==> config.mk <==
export PLATFORM = ihp-sg13g2
export DESIGN_NAME = imem_loader
export DESIGN_NICKNAME = d
export VERILOG_FILES = /design/src/rtl/imem_loader.sv
export SDC_FILE = /design/constraint.sdc
export NUM_CORES = 1
export LEC_CHECK = 0
export BUFFER_PORTS_ARGS = -buffer_cell sg13g2_buf_2
export CORE_UTILIZATION = 51
export DETAILED_ROUTE_END_ITERATION = 12
export HOLD_SLACK_MARGIN = 0.02
export PLACE_DENSITY = 0.89
export SYNTH_ARGS = -nofsm -noshare
export SYNTH_HDL_FRONTEND = slang
export SYNTH_SLANG_ARGS = --single-unit
==> constraint.sdc <==
create_clock -name clk -period 1.2 [get_ports clk]
set_input_delay 0.24 -clock clk [delete_from_list [all_inputs] [get_ports clk]]
set_output_delay 0.24 -clock clk [all_outputs]
set_load 0.02 [all_outputs]
==> src/rtl/imem_loader.sv <==
// Boot-time instruction-memory loader: length-prefixed byte stream in, big-endian
// 32-bit word writes out, CPU held in reset until the whole image is written.
module imem_loader #(
  parameter int unsigned ADDR_W = 8
) (
  input  logic              clk,
  input  logic              reset,
  input  logic [7:0]        in_data,
  input  logic              in_valid,
  output logic              in_ready,
  output logic              im_we,
  output logic [ADDR_W-1:0] im_addr,
  output logic [31:0]       im_wdata,
  output logic              cpu_hold,
  output logic              done,
  output logic              overflow,
  output logic [31:0]       checksum,
  output logic [15:0]       words_loaded
);

  typedef enum logic [2:0] {
    S_LEN_HI,
    S_LEN_LO,
    S_DATA,
    S_FLUSH,
    S_DONE
  } state_t;

  localparam logic [ADDR_W:0] IDX_ONE = 1;

  state_t            state_q, state_d;
  logic [15:0]       len_q, len_d;
  logic [1:0]        bcnt_q, bcnt_d;
  // Only the first three bytes need storage; the fourth goes straight into the word.
  logic [23:0]       asm_q, asm_d;
  logic [ADDR_W:0]   widx_q, widx_d;
  logic              we_q, we_d;
  logic [ADDR_W-1:0] addr_q, addr_d;
  logic [31:0]       wdata_q, wdata_d;
  logic              hold_q, hold_d;
  logic              done_q, done_d;
  logic              ovf_q, ovf_d;
  logic [31:0]       cks_q, cks_d;
  logic [15:0]       words_q, words_d;
  logic              accept;

  assign in_ready = (state_q == S_LEN_HI) || (state_q == S_LEN_LO) || (state_q == S_DATA);
  assign accept   = in_valid && in_ready;

  always_comb begin
    state_d = state_q;
    len_d   = len_q;
    bcnt_d  = bcnt_q;
    asm_d   = asm_q;
    widx_d  = widx_q;
    we_d    = 1'b0;
    addr_d  = addr_q;
    wdata_d = wdata_q;
    ovf_d   = ovf_q;
    cks_d   = cks_q;
    words_d = words_q;
    case (state_q)
      S_LEN_HI: begin
        if (accept) begin
          len_d[15:8] = in_data;
          state_d     = S_LEN_LO;
        end
      end
      S_LEN_LO: begin
        if (accept) begin
          len_d[7:0] = in_data;
          state_d    = ({len_q[15:8], in_data} == 16'd0) ? S_DONE : S_DATA;
        end
      end
      S_DATA: begin
        if (accept) begin
          asm_d  = {asm_q[15:0], in_data};
          bcnt_d = bcnt_q + 2'd1;
          if (bcnt_q == 2'd3) begin
            // Index MSB set means past the end of memory; it saturates so a long
            // image can never wrap back and overwrite low addresses.
            wdata_d = {asm_q, in_data};
            addr_d  = widx_q[ADDR_W-1:0];
            we_d    = !widx_q[ADDR_W];
            ovf_d   = ovf_q | widx_q[ADDR_W];
            cks_d   = cks_q ^ {asm_q, in_data};
            words_d = words_q + 16'd1;
            widx_d  = widx_q[ADDR_W] ? widx_q : widx_q + IDX_ONE;
            bcnt_d  = '0;
            if (words_d == len_q) state_d = S_FLUSH;
          end
        end
      end
      S_FLUSH: state_d = S_DONE;
      default: state_d = S_DONE;
    endcase
    done_d = (state_q == S_DONE);
    hold_d = !done_d;
  end

  always_ff @(posedge clk) begin
    if (reset) begin
      state_q <= S_LEN_HI;
      len_q   <= '0;
      bcnt_q  <= '0;
      asm_q   <= '0;
      widx_q  <= '0;
      we_q    <= 1'b0;
      addr_q  <= '0;
      wdata_q <= '0;
      hold_q  <= 1'b1;
      done_q  <= 1'b0;
      ovf_q   <= 1'b0;
      cks_q   <= '0;
      words_q <= '0;
    end else begin
      state_q <= state_d;
      len_q   <= len_d;
      bcnt_q  <= bcnt_d;
      asm_q   <= asm_d;
      widx_q  <= widx_d;
      we_q    <= we_d;
      addr_q  <= addr_d;
      wdata_q <= wdata_d;
      hold_q  <= hold_d;
      done_q  <= done_d;
      ovf_q   <= ovf_d;
      cks_q   <= cks_d;
      words_q <= words_d;
    end
  end

  assign im_we        = we_q;
  assign im_addr      = addr_q;
  assign im_wdata     = wdata_q;
  assign cpu_hold     = hold_q;
  assign done         = done_q;
  assign overflow     = ovf_q;
  assign checksum     = cks_q;
  assign words_loaded = words_q;

endmodule

==> Flow_metrics.wiki, run 1 <==
{| class="wikitable"
! Metric !! Value
|-
| Result of the run || finished with violations
|-
| Violations in the final reports || fanout limit, setup timing
|-
| Count of hold buffers inserted by post-cts repair || 0
|-
| Number of endpoints with negative hold slack in the final report || 0
|-
| Startpoint types || register
|-
| End-of-flow core utilization || 0.719
|-
| Total Routed Length || 25600 um
|-
| Mean instance size in the synthesized netlist || 17.9 sq um
|-
| Vias per inst || 5.34
|-
| Startpoint of the worst register-to-register path || words_loaded[6]$_SDFFE_PP0P_
|-
| Setup repair after global routing missed its margin || true
|-
| Crit. End Element || register
|-
| Ordered cell list for the critical path || nand4_1 -> buf_4 -> or3_2 -> buf_4 -> nor3_2 -> a221oi_1 -> or4_1 -> o21ai_1
|-
| Cell count after synthesis || 687
|-
| Fill cell count || 987
|-
| CTS HTree Levels || 5
|-
| Number of synthesized register bits || 146
|-
| Min-Delay Endpoint || asm_q[2]$_SDFFE_PP0P_
|-
| Number of vias after detailed routing || 5876
|-
| Dpl hpwl || 18100 um
|-
| Number of remaining DRC errors || 0
|-
| Core Region || 0.0234 sq mm
|-
| Die span in y || 190 um
|-
| Post-DRT Antenna Nets || 0
|-
| Number of antenna violations at the first check in global routing || 0
|-
| Layout net count || 1099
|-
| Leakage power total || 537 nW
|-
| First-pass GRT wire length || 38800 um
|-
| Maximum net fanout on the critical path || 5
|-
| Post-Place Cells || 1021
|-
| Setup slack on the worst flop-to-flop path || -90 ps
|-
| Top Family by Delay on Critical Path || simple AND/OR/NAND/NOR gates
|-
| Bufs on Longest Clock Path || 3
|-
| Routed wirelength normalized by instance count || 23.3 um
|-
| Worst slew slack as a fraction of its limit || 0.882
|-
| MaxCap Viol Count || 0
|-
| Most frequent cell on the critical path || buf_4
|-
| Final total negative setup slack || -285 ps
|-
| Pin count of the biggest net entering global routing || 17
|-
| Transition time of the tightest slew-check pin || 297 ps
|-
| Cell with the biggest individual delay on the critical path || or3_2
|-
| Clock sink count || 146
|-
| Full die area || 0.0363 sq mm
|-
| Port Buffers || 103
|-
| Cell area after synthesis || 0.0123 sq mm
|-
| Final setup margin || -85.5 ps
|-
| Commonest non-fill, non-tap cell in the layout || tiehi
|-
| Clock buffers created by TritonCTS || 49
|-
| ANT cells || 0
|-
| Post-route minimum period || 1290 ps
|-
| Worst stage delay on the critical path || 220 ps
|-
| Crit share post-route || 1.07
|-
| Final number of max-transition violations || 0
|-
| Clock tree from TritonCTS || done
|-
| Setup WS pre-CTS || -224 ps
|-
| Share of final-layout standard cells stronger than drive strength 1 || 0.213
|-
| Post-place instance area || 0.0149 sq mm
|-
| Top library cells by usage in the layout, fill and taps aside || tiehi, dfrbpq_1, nand2_1, buf_2, buf_1
|-
| Filler-free cell count of the finished design || 1100
|-
| Setup Viol. Count Final || 8
|-
| Global-route usage over all layers || 0.0933
|-
| Number of standard-cell rows in the floorplan || 40
|-
| Cells on Worst Hold Path || 3
|-
| Required time of the critical path || 1440 ps
|-
| Max VDD drop || 12.5 mV
|-
| Kind of critical path || register to register
|-
| IO Count || 104
|-
| Worst Clk Skew || 6.03 ps
|-
| Register-to-Register Path Depth || 8
|-
| Final design instance area without fill || 0.0169 sq mm
|-
| Global route total overflow || 0
|-
| Launch point of the worst hold path || in_data[2]
|-
| Effective utilization at floorplan || 0.526
|-
| Capture instance of the worst register-to-register path || state_q[0]$_SDFFE_PP0P_
|-
| Number of warnings printed during yosys synthesis || 1
|-
| Clock Tree Root || buf_8
|-
| Worst min path class || input pin to register
|-
| Horizontal die dimension || 190 um
|-
| Pins over their fanout limit || 1
|-
| Primary FF master, synth || dfrbpq_1
|-
| Number of global-route vias before repair || 5764
|-
| Arrival time reported for the critical path endpoint || 1530 ps
|-
| Area Growth Syn to Fin || 36.9%
|-
| Buffers & Inverters on Critical Path || 2
|-
| Weighted congestion at the end of routability-driven global placement || 0.537
|-
| Sequential share of the synthesized area || 0.581
|-
| Number of search-and-repair iterations in the first detailed-routing pass || 5
|-
| Highest achievable clock rate || 0.778 GHz
|-
| Number of different library cells in the post-synthesis netlist || 35
|-
| Drt initial violations || 314
|-
| Total number of tap cells || 0
|-
| Clock Latency Late Sink || 370 ps
|-
| Clock transition at the registers of the reported paths || 30 ps
|-
| Power density normalized to cell area || 765 mW/mm^2
|}
## state kept, by name, summed over array words and instances, names as in the netlist
register and count:
asm_q 24, bcnt_q 2, checksum 32, cpu_hold 1
done 1, im_addr 8, im_wdata 32, im_we 1
len_q 16, overflow 1, state_q 3, widx_q 9
words_loaded 16
## worst reg2reg max path, stage delays in order, from the launching register on
cell	delay, ps
dfrbpq_1	190
nand4_1	130
buf_4	120
or3_2	230
buf_4	100
nor3_2	80
a221oi_1	60
or4_1	170
o21ai_1	80
## final cells by class
| class | instances | area, sq um | area share |
|---|---|---|---|
| Sequential cell | 146 | 7160 | 0.425 |
| Multi-Input combinational cell | 486 | 4790 | 0.284 |
| Timing Repair Buffer | 249 | 2210 | 0.131 |
| Clock buffer | 49 | 1500 | 0.0892 |
| Tie cell | 146 | 1060 | 0.0628 |
| Clock inverter | 14 | 76.2 | 0.00452 |
| Inverter | 10 | 54.4 | 0.00323 |
## stage by stage
step                hold slack (ps)  total power [mW]
floorplan                       278              7.04
global placement                273              7.15
detailed placement              282              7.16
CTS                            78.9              12.9
global route                   92.2              13.2
finish                          101              12.9
## kinds of logic after synthesis
family                 after synthesis  synth area share
flip-flops                         146             0.581
other                                1          0.000589
buffers and inverters               54            0.0421
AO/OA/AOI/OAI                       87            0.0652
XOR/XNOR                            73            0.0860
AND/OR/NAND/NOR                    314             0.208
multiplexers                        12            0.0177
## where the power goes
group / internal, mW / switching [mW]
clock: 3.98 / 1.75
combinational: 0.186 / 0.268
sequential: 6.67 / 0.0386
## what timing repair did
action	in CTS	in global routing
setup buffers	7	9
pin swaps	5	9
gates resized for setup	12	49
setup endpoints to repair	34	68
## Yosys cell counts, drive strengths merged (2+ instances only)
cell type | n | area share
a21o | 2 | 0.0021
a21oi | 76 | 0.056
and2 | 7 | 0.0052
and3 | 4 | 0.0041
buf | 44 | 0.038
dfrbpq | 146 | 0.58
inv | 10 | 0.0044
mux2 | 12 | 0.018
nand2 | 161 | 0.095
nand2b | 2 | 0.0015
nand3 | 9 | 0.0066
nand3b | 4 | 0.0041
nand4 | 9 | 0.0080
nor2 | 70 | 0.042
nor2b | 17 | 0.013
nor3 | 16 | 0.014
nor4 | 10 | 0.0097
o21ai | 7 | 0.0052
or3 | 3 | 0.0031
xnor2 | 22 | 0.026
xor2 | 51 | 0.060
## worst max path at each step
stage	start	to	slack (ps)	cells past startpoint
floorplan	words_loaded[3]$_SDFFE_PP0P_	state_q[0]$_SDFFE_PP0P_	-120	8
CTS	words_loaded[1]$_SDFFE_PP0P_	words_loaded[14]$_SDFFE_PP0P_	-70	7
detailed placement	in_valid	checksum[28]$_SDFFE_PP0P_	-220	9
finish	words_loaded[6]$_SDFFE_PP0P_	state_q[0]$_SDFFE_PP0P_	-90	8
global placement	in_valid	checksum[5]$_SDFFE_PP0P_	-180	9
global route	words_loaded[0]$_SDFFE_PP0P_	state_q[0]$_SDFFE_PP0P_	-150	8
## metal layers
metal,wire length (um),GRT usage,vias to the layer above
Metal2,13900,0.246,2669
Metal3,10500,0.138,166
Metal4,1260,0.00160,0
Metal1,-,-,3041
Metal5,0,0,-
Note: power is estimated with default switching activity, not from simulation.
==> run 2: changes to the inputs <==
Settings changed: CORE_UTILIZATION 51 to 55, PLACE_DENSITY 0.89 to 0.91.
Clock period 1.2 ns to 1.3 ns, I/O delays scaled along.
==> Flow_metrics.wiki, run 2 (synthesized netlist as in run 1, its figures left out) <==
{| class="wikitable"
! Metric !! Value
|-
| Result of the run || finished with violations
|-
| Violations in the final reports || fanout limit
|-
| Pins over their fanout limit || 1 (unchanged)
|-
| Post-place instance area || 0.0147 sq mm (-1.4%)
|-
| Total Routed Length || 25200 um (-1.9%)
|-
| Switch Pwr || 1.91 mW (-7.2%)
|-
| Effective utilization at floorplan || 0.560 (+0.0343)
|-
| Required time of the critical path || 1530 ps (+90 ps)
|-
| Clock sink count || 146 (unchanged)
|-
| Clock Latency Late Sink || 370 ps (about the same)
|-
| Vias per inst || 5.24 (-2.0%)
|-
| Clock Tree Root || buf_8
|-
| Clock transition at the registers of the reported paths || 30 ps (about the same)
|-
| Number of endpoints with negative hold slack in the final report || 0 (unchanged)
|-
| Post-DRT Antenna Nets || 0 (unchanged)
|-
| CTS HTree Levels || 5 (unchanged)
|-
| Drt initial violations || 319 (+1.6%)
|-
| Leakage power total || 463 nW (-14%)
|-
| MaxCap Viol Count || 0 (unchanged)
|-
| Global route total overflow || 0 (unchanged)
|-
| Setup Viol. Count Final || 0 (-8)
|-
| Maximum net fanout on the critical path || 4 (-1)
|-
| Final design instance area without fill || 0.0165 sq mm (-2.0%)
|-
| Area of combinational cells with multiple inputs || 0.00472 sq mm (-1.6%)
|-
| Top library cells by usage in the layout, fill and taps aside || nand2_1, tiehi, dfrbpq_1, buf_2, buf_1
|-
| Horizontal die dimension || 185 um (-3.0%)
|-
| Commonest non-fill, non-tap cell in the layout || nand2_1
|-
| Final setup margin || 15.3 ps (+101 ps)
|-
| Sequential Power Share || 0.521 (about the same)
|-
| Global-route usage over all layers || 0.0990 (+0.00572)
|-
| End-of-flow core utilization || 0.751 (+0.0313)
|-
| Bufs on Longest Clock Path || 3 (unchanged)
|-
| Net Sw Frac || 0.160 (+0.000914)
|-
| Number of vias after detailed routing || 5629 (-4.2%)
|-
| Dpl hpwl || 17600 um (-2.8%)
|-
| Max VDD drop || 21.6 mV (+73%)
|-
| Setup WS pre-CTS || -156 ps (+68.8 ps)
|-
| IO Count || 104 (unchanged)
|-
| Die span in y || 185 um (-3.0%)
|-
| Crit share post-route || 0.988 (-0.0830)
|-
| Power density normalized to cell area || 720 mW/mm^2 (-5.8%)
|-
| Full die area || 0.0341 sq mm (-6.0%)
|-
| Worst slew slack as a fraction of its limit || 0.889 (+0.00722)
|-
| Area Growth Syn to Fin || 34.1%
|-
| Sequential cell area || 0.00716 sq mm (about the same)
|-
| Highest achievable clock rate || 0.778 GHz (about the same)
|-
| Crit. End Element || register
|-
| First-pass GRT wire length || 39100 um (+0.82%)
|-
| Arrival time reported for the critical path endpoint || 1520 ps (about the same)
|-
| Weighted congestion at the end of routability-driven global placement || 0.529 (-1.5%)
|-
| Number of global-route vias before repair || 5788 (+0.42%)
|-
| Number of search-and-repair iterations in the first detailed-routing pass || 4 (-1)
|-
| Number of antenna violations at the first check in global routing || 0 (unchanged)
|-
| Worst min path class || input pin to register
|-
| Clock buffers created by TritonCTS || 49 (unchanged)
|-
| Setup repair after global routing missed its margin || true
|-
| Number of remaining DRC errors || 0 (unchanged)
|-
| Total number of tap cells || 0 (unchanged)
|-
| Setup slack on the worst flop-to-flop path || 20 ps (+100 ps)
|-
| ANT cells || 0 (unchanged)
|-
| Fill cell count || 895 (-9.3%)
|-
| Routed wirelength normalized by instance count || 23.4 um (+0.37%)
|-
| Worst Clk Skew || 5.76 ps (-0.265 ps)
|-
| Number of standard-cell rows in the floorplan || 39 (-2.5%)
|-
| Transition time of the tightest slew-check pin || 279 ps (-18.1 ps)
|-
| Kind of critical path || register to register
|-
| Post-route minimum period || 1280 ps (-0.751 ps)
|-
| Clock tree from TritonCTS || done
|-
| Count of hold buffers inserted by post-cts repair || 0 (unchanged)
|-
| Pin count of the biggest net entering global routing || 17 (unchanged)
|-
| Port Buffers || 103 (unchanged)
|-
| Final number of max-transition violations || 0 (unchanged)
|-
| Overall power of the completed layout || 11.9 mW (-7.8%)
|-
| Comb power frac || 0.034 (about the same)
|-
| Internal power of the cells || 9.99 mW (-7.9%)
|-
| Startpoint types || register
|-
| Layout net count || 1074 (-2.3%)
|-
| Share of final-layout standard cells stronger than drive strength 1 || 0.182 (-0.0304)
|-
| Core Region || 0.0220 sq mm (-6.1%)
|-
| Clock Power Share || 0.446 (+0.002)
|}
==> run 2: routing by layer <==
metal | vias to the layer above | routed length, um | track usage
Metal5 | - | 0 | 0
Metal4 | 0 | 874 | 0.00382
Metal3 | 145 | 10000 | 0.139
Metal2 | 2512 | 14300 | 0.268
Metal1 | 2972 | - | -
==> run 2: worst paths after layout <==
kind,start,end,cells after the start
hold / removal,in_data[0],asm_q[0]$_SDFFE_PP0P_,3
setup reg to reg,words_loaded[5]$_SDFFE_PP0P_,state_q[0]$_SDFFE_PP0P_,7
hold reg to reg,asm_q[21]$_SDFFE_PP0P_,asm_q[21]$_SDFFE_PP0P_,2
setup / recovery,words_loaded[5]$_SDFFE_PP0P_,state_q[0]$_SDFFE_PP0P_,7
==> run 2: repair_timing <==
action,4_1_cts,5_1_grt
pin swaps,1,12
resized for setup,1,19
setup endpoints to repair,1,51
cloned,0,0
setup buffers,5,13
==> run 2: worst max-delay path: stages, from the launching register on <==
cell and delay [ps]:
dfrbpq_2 190, buf_2 100, xnor2_1 200, and2_1 140
a22oi_1 70, a21o_1 150, or4_1 210, o21ai_1 90
==> run 2: area by class of cell <==
cell class,instances,area share
Timing Repair Buffer,224,0.118
Multi-Input combinational cell,486,0.285
Clock buffer,49,0.0911
Tie cell,146,0.0641
Inverter,10,0.00330
Clock inverter,14,0.00461
Sequential cell,146,0.433
==> run 2: power by group through the flow <==
stage               Combinational [mW]  Sequential, mW  Clock (mW)
finish                           0.402            6.19        5.30
global route                     0.446            6.20        5.53
CTS                              0.379            6.19        5.33
detailed placement               0.371            6.24           0
global placement                 0.361            6.24           0
floorplan                        0.268            6.23           0
==> run 2: stage by stage <==
step	TNS (ps)	instances	hold WS [ps]
2_1_floorplan	-21.4	832	278
3_3_place_gp	-2940	995	274
4_1_cts	0	1063	109
5_1_grt	-556	1075	106
6_report	0	1075	116
3_5_place_dp	-6580	995	274
==> run 3: changes to the inputs <==
Settings changed: RECOVER_POWER set to 25.
==> Flow_metrics.wiki, run 3 (synthesized netlist as in run 1, its figures left out) <==
{| class="wikitable"
! Metric !! Value
|-
| Result of the run || finished with violations
|-
| Violations in the final reports || fanout limit
|-
| ANT cells || 0 (unchanged)
|-
| First-pass GRT wire length || 39100 um (unchanged)
|-
| Min-Delay Endpoint || asm_q[0]$_SDFFE_PP0P_
|-
| Final number of max-transition violations || 0 (unchanged)
|-
| Post-Place Cells || 995 (unchanged)
|-
| Commonest non-fill, non-tap cell in the layout || nand2_1
|-
| Number of vias after detailed routing || 5636 (+0.12%)
|-
| Number of endpoints with negative hold slack in the final report || 0 (unchanged)
|-
| Drt initial violations || 341 (+6.9%)
|-
| Number of antenna violations at the first check in global routing || 0 (unchanged)
|-
| Global route total overflow || 0 (unchanged)
|-
| Setup slack on the worst flop-to-flop path || 20 ps (about the same)
|-
| Cells on Worst Hold Path || 3 (unchanged)
|-
| Number of remaining DRC errors || 0 (unchanged)
|-
| Overall power of the completed layout || 11.9 mW (about the same)
|-
| Crit share post-route || 0.983 (-0.00520)
|-
| Clock Tree Root || buf_8
|-
| Full die area || 0.0341 sq mm (unchanged)
|-
| Port Buffers || 103 (unchanged)
|-
| Crit. End Element || register
|-
| Maximum net fanout on the critical path || 5 (+1)
|-
| Horizontal die dimension || 185 um (unchanged)
|-
| Core Region || 0.0220 sq mm (unchanged)
|-
| Setup repair after global routing missed its margin || true
|-
| Clock Latency Late Sink || 360 ps (about the same)
|-
| Worst Clk Skew || 5.76 ps (+0.00447 ps)
|-
| Final total negative setup slack || 0 ps (unchanged)
|-
| Global-route usage over all layers || 0.0990 (unchanged)
|-
| Worst slew slack as a fraction of its limit || 0.879 (-0.0101)
|-
| Final design instance area without fill || 0.0164 sq mm (-0.59%)
|-
| Arrival time reported for the critical path endpoint || 1510 ps (about the same)
|-
| Total Routed Length || 25000 um (-0.46%)
|-
| Fill cell count || 931 (+4.0%)
|-
| Count of hold buffers inserted by post-cts repair || 0 (unchanged)
|-
| End-of-flow core utilization || 0.746 (-0.00445)
|-
| Number of global-route vias before repair || 5788 (unchanged)
|-
| Startpoint types || register
|-
| Power density normalized to cell area || 724 mW/mm^2 (+0.56%)
|-
| Area Growth Syn to Fin || 33.3%
|-
| IO Count || 104 (unchanged)
|-
| Number of standard-cell rows in the floorplan || 39 (unchanged)
|-
| Top library cells by usage in the layout, fill and taps aside || nand2_1, buf_1, tiehi, dfrbpq_1, a21oi_1
|-
| Launch point of the worst hold path || in_data[0]
|-
| Routed wirelength normalized by instance count || 23.3 um (-0.46%)
|-
| Post-DRT Antenna Nets || 0 (unchanged)
|-
| Leakage power total || 460 nW (-0.51%)
|-
| Vias per inst || 5.24 (+0.12%)
|-
| CTS HTree Levels || 5 (unchanged)
|-
| Fin Hold WS || 122 ps (+6.44 ps)
|-
| Register-to-Register Path Depth || 7 (unchanged)
|-
| Kind of critical path || register to register
|-
| Clock sink count || 146 (unchanged)
|-
| Worst min path class || input pin to register
|-
| MaxCap Viol Count || 0 (unchanged)
|-
| Weighted congestion at the end of routability-driven global placement || 0.529 (unchanged)
|-
| Post-route minimum period || 1280 ps (-6.77 ps)
|-
| Setup Viol. Count Final || 0 (unchanged)
|-
| Startpoint of the worst register-to-register path || words_loaded[6]$_SDFFE_PP0P_
|-
| Final setup margin || 22.0 ps (+6.77 ps)
|-
| Required time of the critical path || 1530 ps (about the same)
|-
| Setup WS pre-CTS || -156 ps (unchanged)
|-
| Filler-free cell count of the finished design || 1075 (unchanged)
|-
| Effective utilization at floorplan || 0.560 (unchanged)
|-
| Transition time of the tightest slew-check pin || 304 ps (+25.3 ps)
|-
| Pin count of the biggest net entering global routing || 17 (unchanged)
|-
| Layout net count || 1074 (unchanged)
|-
| Share of final-layout standard cells stronger than drive strength 1 || 0.132 (-0.0502)
|-
| Die span in y || 185 um (unchanged)
|-
| Capture instance of the worst register-to-register path || state_q[0]$_SDFFE_PP0P_
|-
| Highest achievable clock rate || 0.782 GHz (+0.53%)
|-
| Post-place instance area || 0.0147 sq mm (unchanged)
|-
| Number of search-and-repair iterations in the first detailed-routing pass || 4 (unchanged)
|-
| Pins over their fanout limit || 1 (unchanged)
|-
| Clock transition at the registers of the reported paths || 30 ps (about the same)
|-
| Max VDD drop || 21.4 mV (-0.86%)
|-
| Dpl hpwl || 17600 um (unchanged)
|-
| Clock buffers created by TritonCTS || 49 (unchanged)
|-
| Bufs on Longest Clock Path || 3 (unchanged)
|-
| Clock tree from TritonCTS || done
|-
| Total number of tap cells || 0 (unchanged)
|}
-- run 3: cell count changes in the layout (fill, tap and decap cells not counted) --
cell | before | now
buf_1 | 100 | 154
buf_2 | 114 | 60
-- run 3: power breakdown --
group	switching (mW)	internal [mW]	total, mW
logic	0.245	0.155	0.401
clock network	1.62	3.68	5.30
registers	0.0350	6.16	6.19
-- run 3: metal layers --
| metal | GRT usage | wire length [um] | part of all wire |
|---|---|---|---|
| Metal5 | 0 | 0 | 0 |
| Metal2 | 0.268 | 14000 | 0.56 |
| Metal4 | 0.00382 | 1040 | 0.041 |
| Metal3 | 0.139 | 9960 | 0.40 |
-- run 3: what timing repair did --
action                     4_1_cts  5_1_grt
cloned                           0        0
setup endpoints to repair        1       51
resized for setup                1       19
pin swaps                        1       12
setup buffers                    5       13
-- run 3: final cells by class --
type | count | area, sq um | area share
clock buffers | 49 | 1500 | 0.0916
tie cells | 146 | 1060 | 0.0645
inverters | 10 | 54.4 | 0.00331
repair buffers | 224 | 1850 | 0.113
clock inverters | 14 | 76.2 | 0.00464
flip-flops and latches | 146 | 7160 | 0.436
multi-input cells | 486 | 4720 | 0.287
-- run 3: worst max path at each step --
stage                                 to  cells after the start                    startpoint
5_1_grt          state_q[0]$_SDFFE_PP0P_                      9  words_loaded[2]$_SDFFE_PP0P_
6_report         state_q[0]$_SDFFE_PP0P_                      7  words_loaded[6]$_SDFFE_PP0P_
2_1_floorplan    state_q[0]$_SDFFE_PP0P_                      8  words_loaded[3]$_SDFFE_PP0P_
4_1_cts          state_q[0]$_SDFFE_PP0P_                      7  words_loaded[1]$_SDFFE_PP0P_
3_5_place_dp   checksum[30]$_SDFFE_PP0P_                      9                      in_valid
3_3_place_gp   checksum[27]$_SDFFE_PP0P_                      9                      in_valid
-- run 3: critical path, stage by stage (launching register included) --
cell,delay [ps]
dfrbpq_1,180
nand4_1,110
buf_2,140
or3_2,240
nor3_2,110
a221oi_1,70
or4_1,210
o21ai_1,90
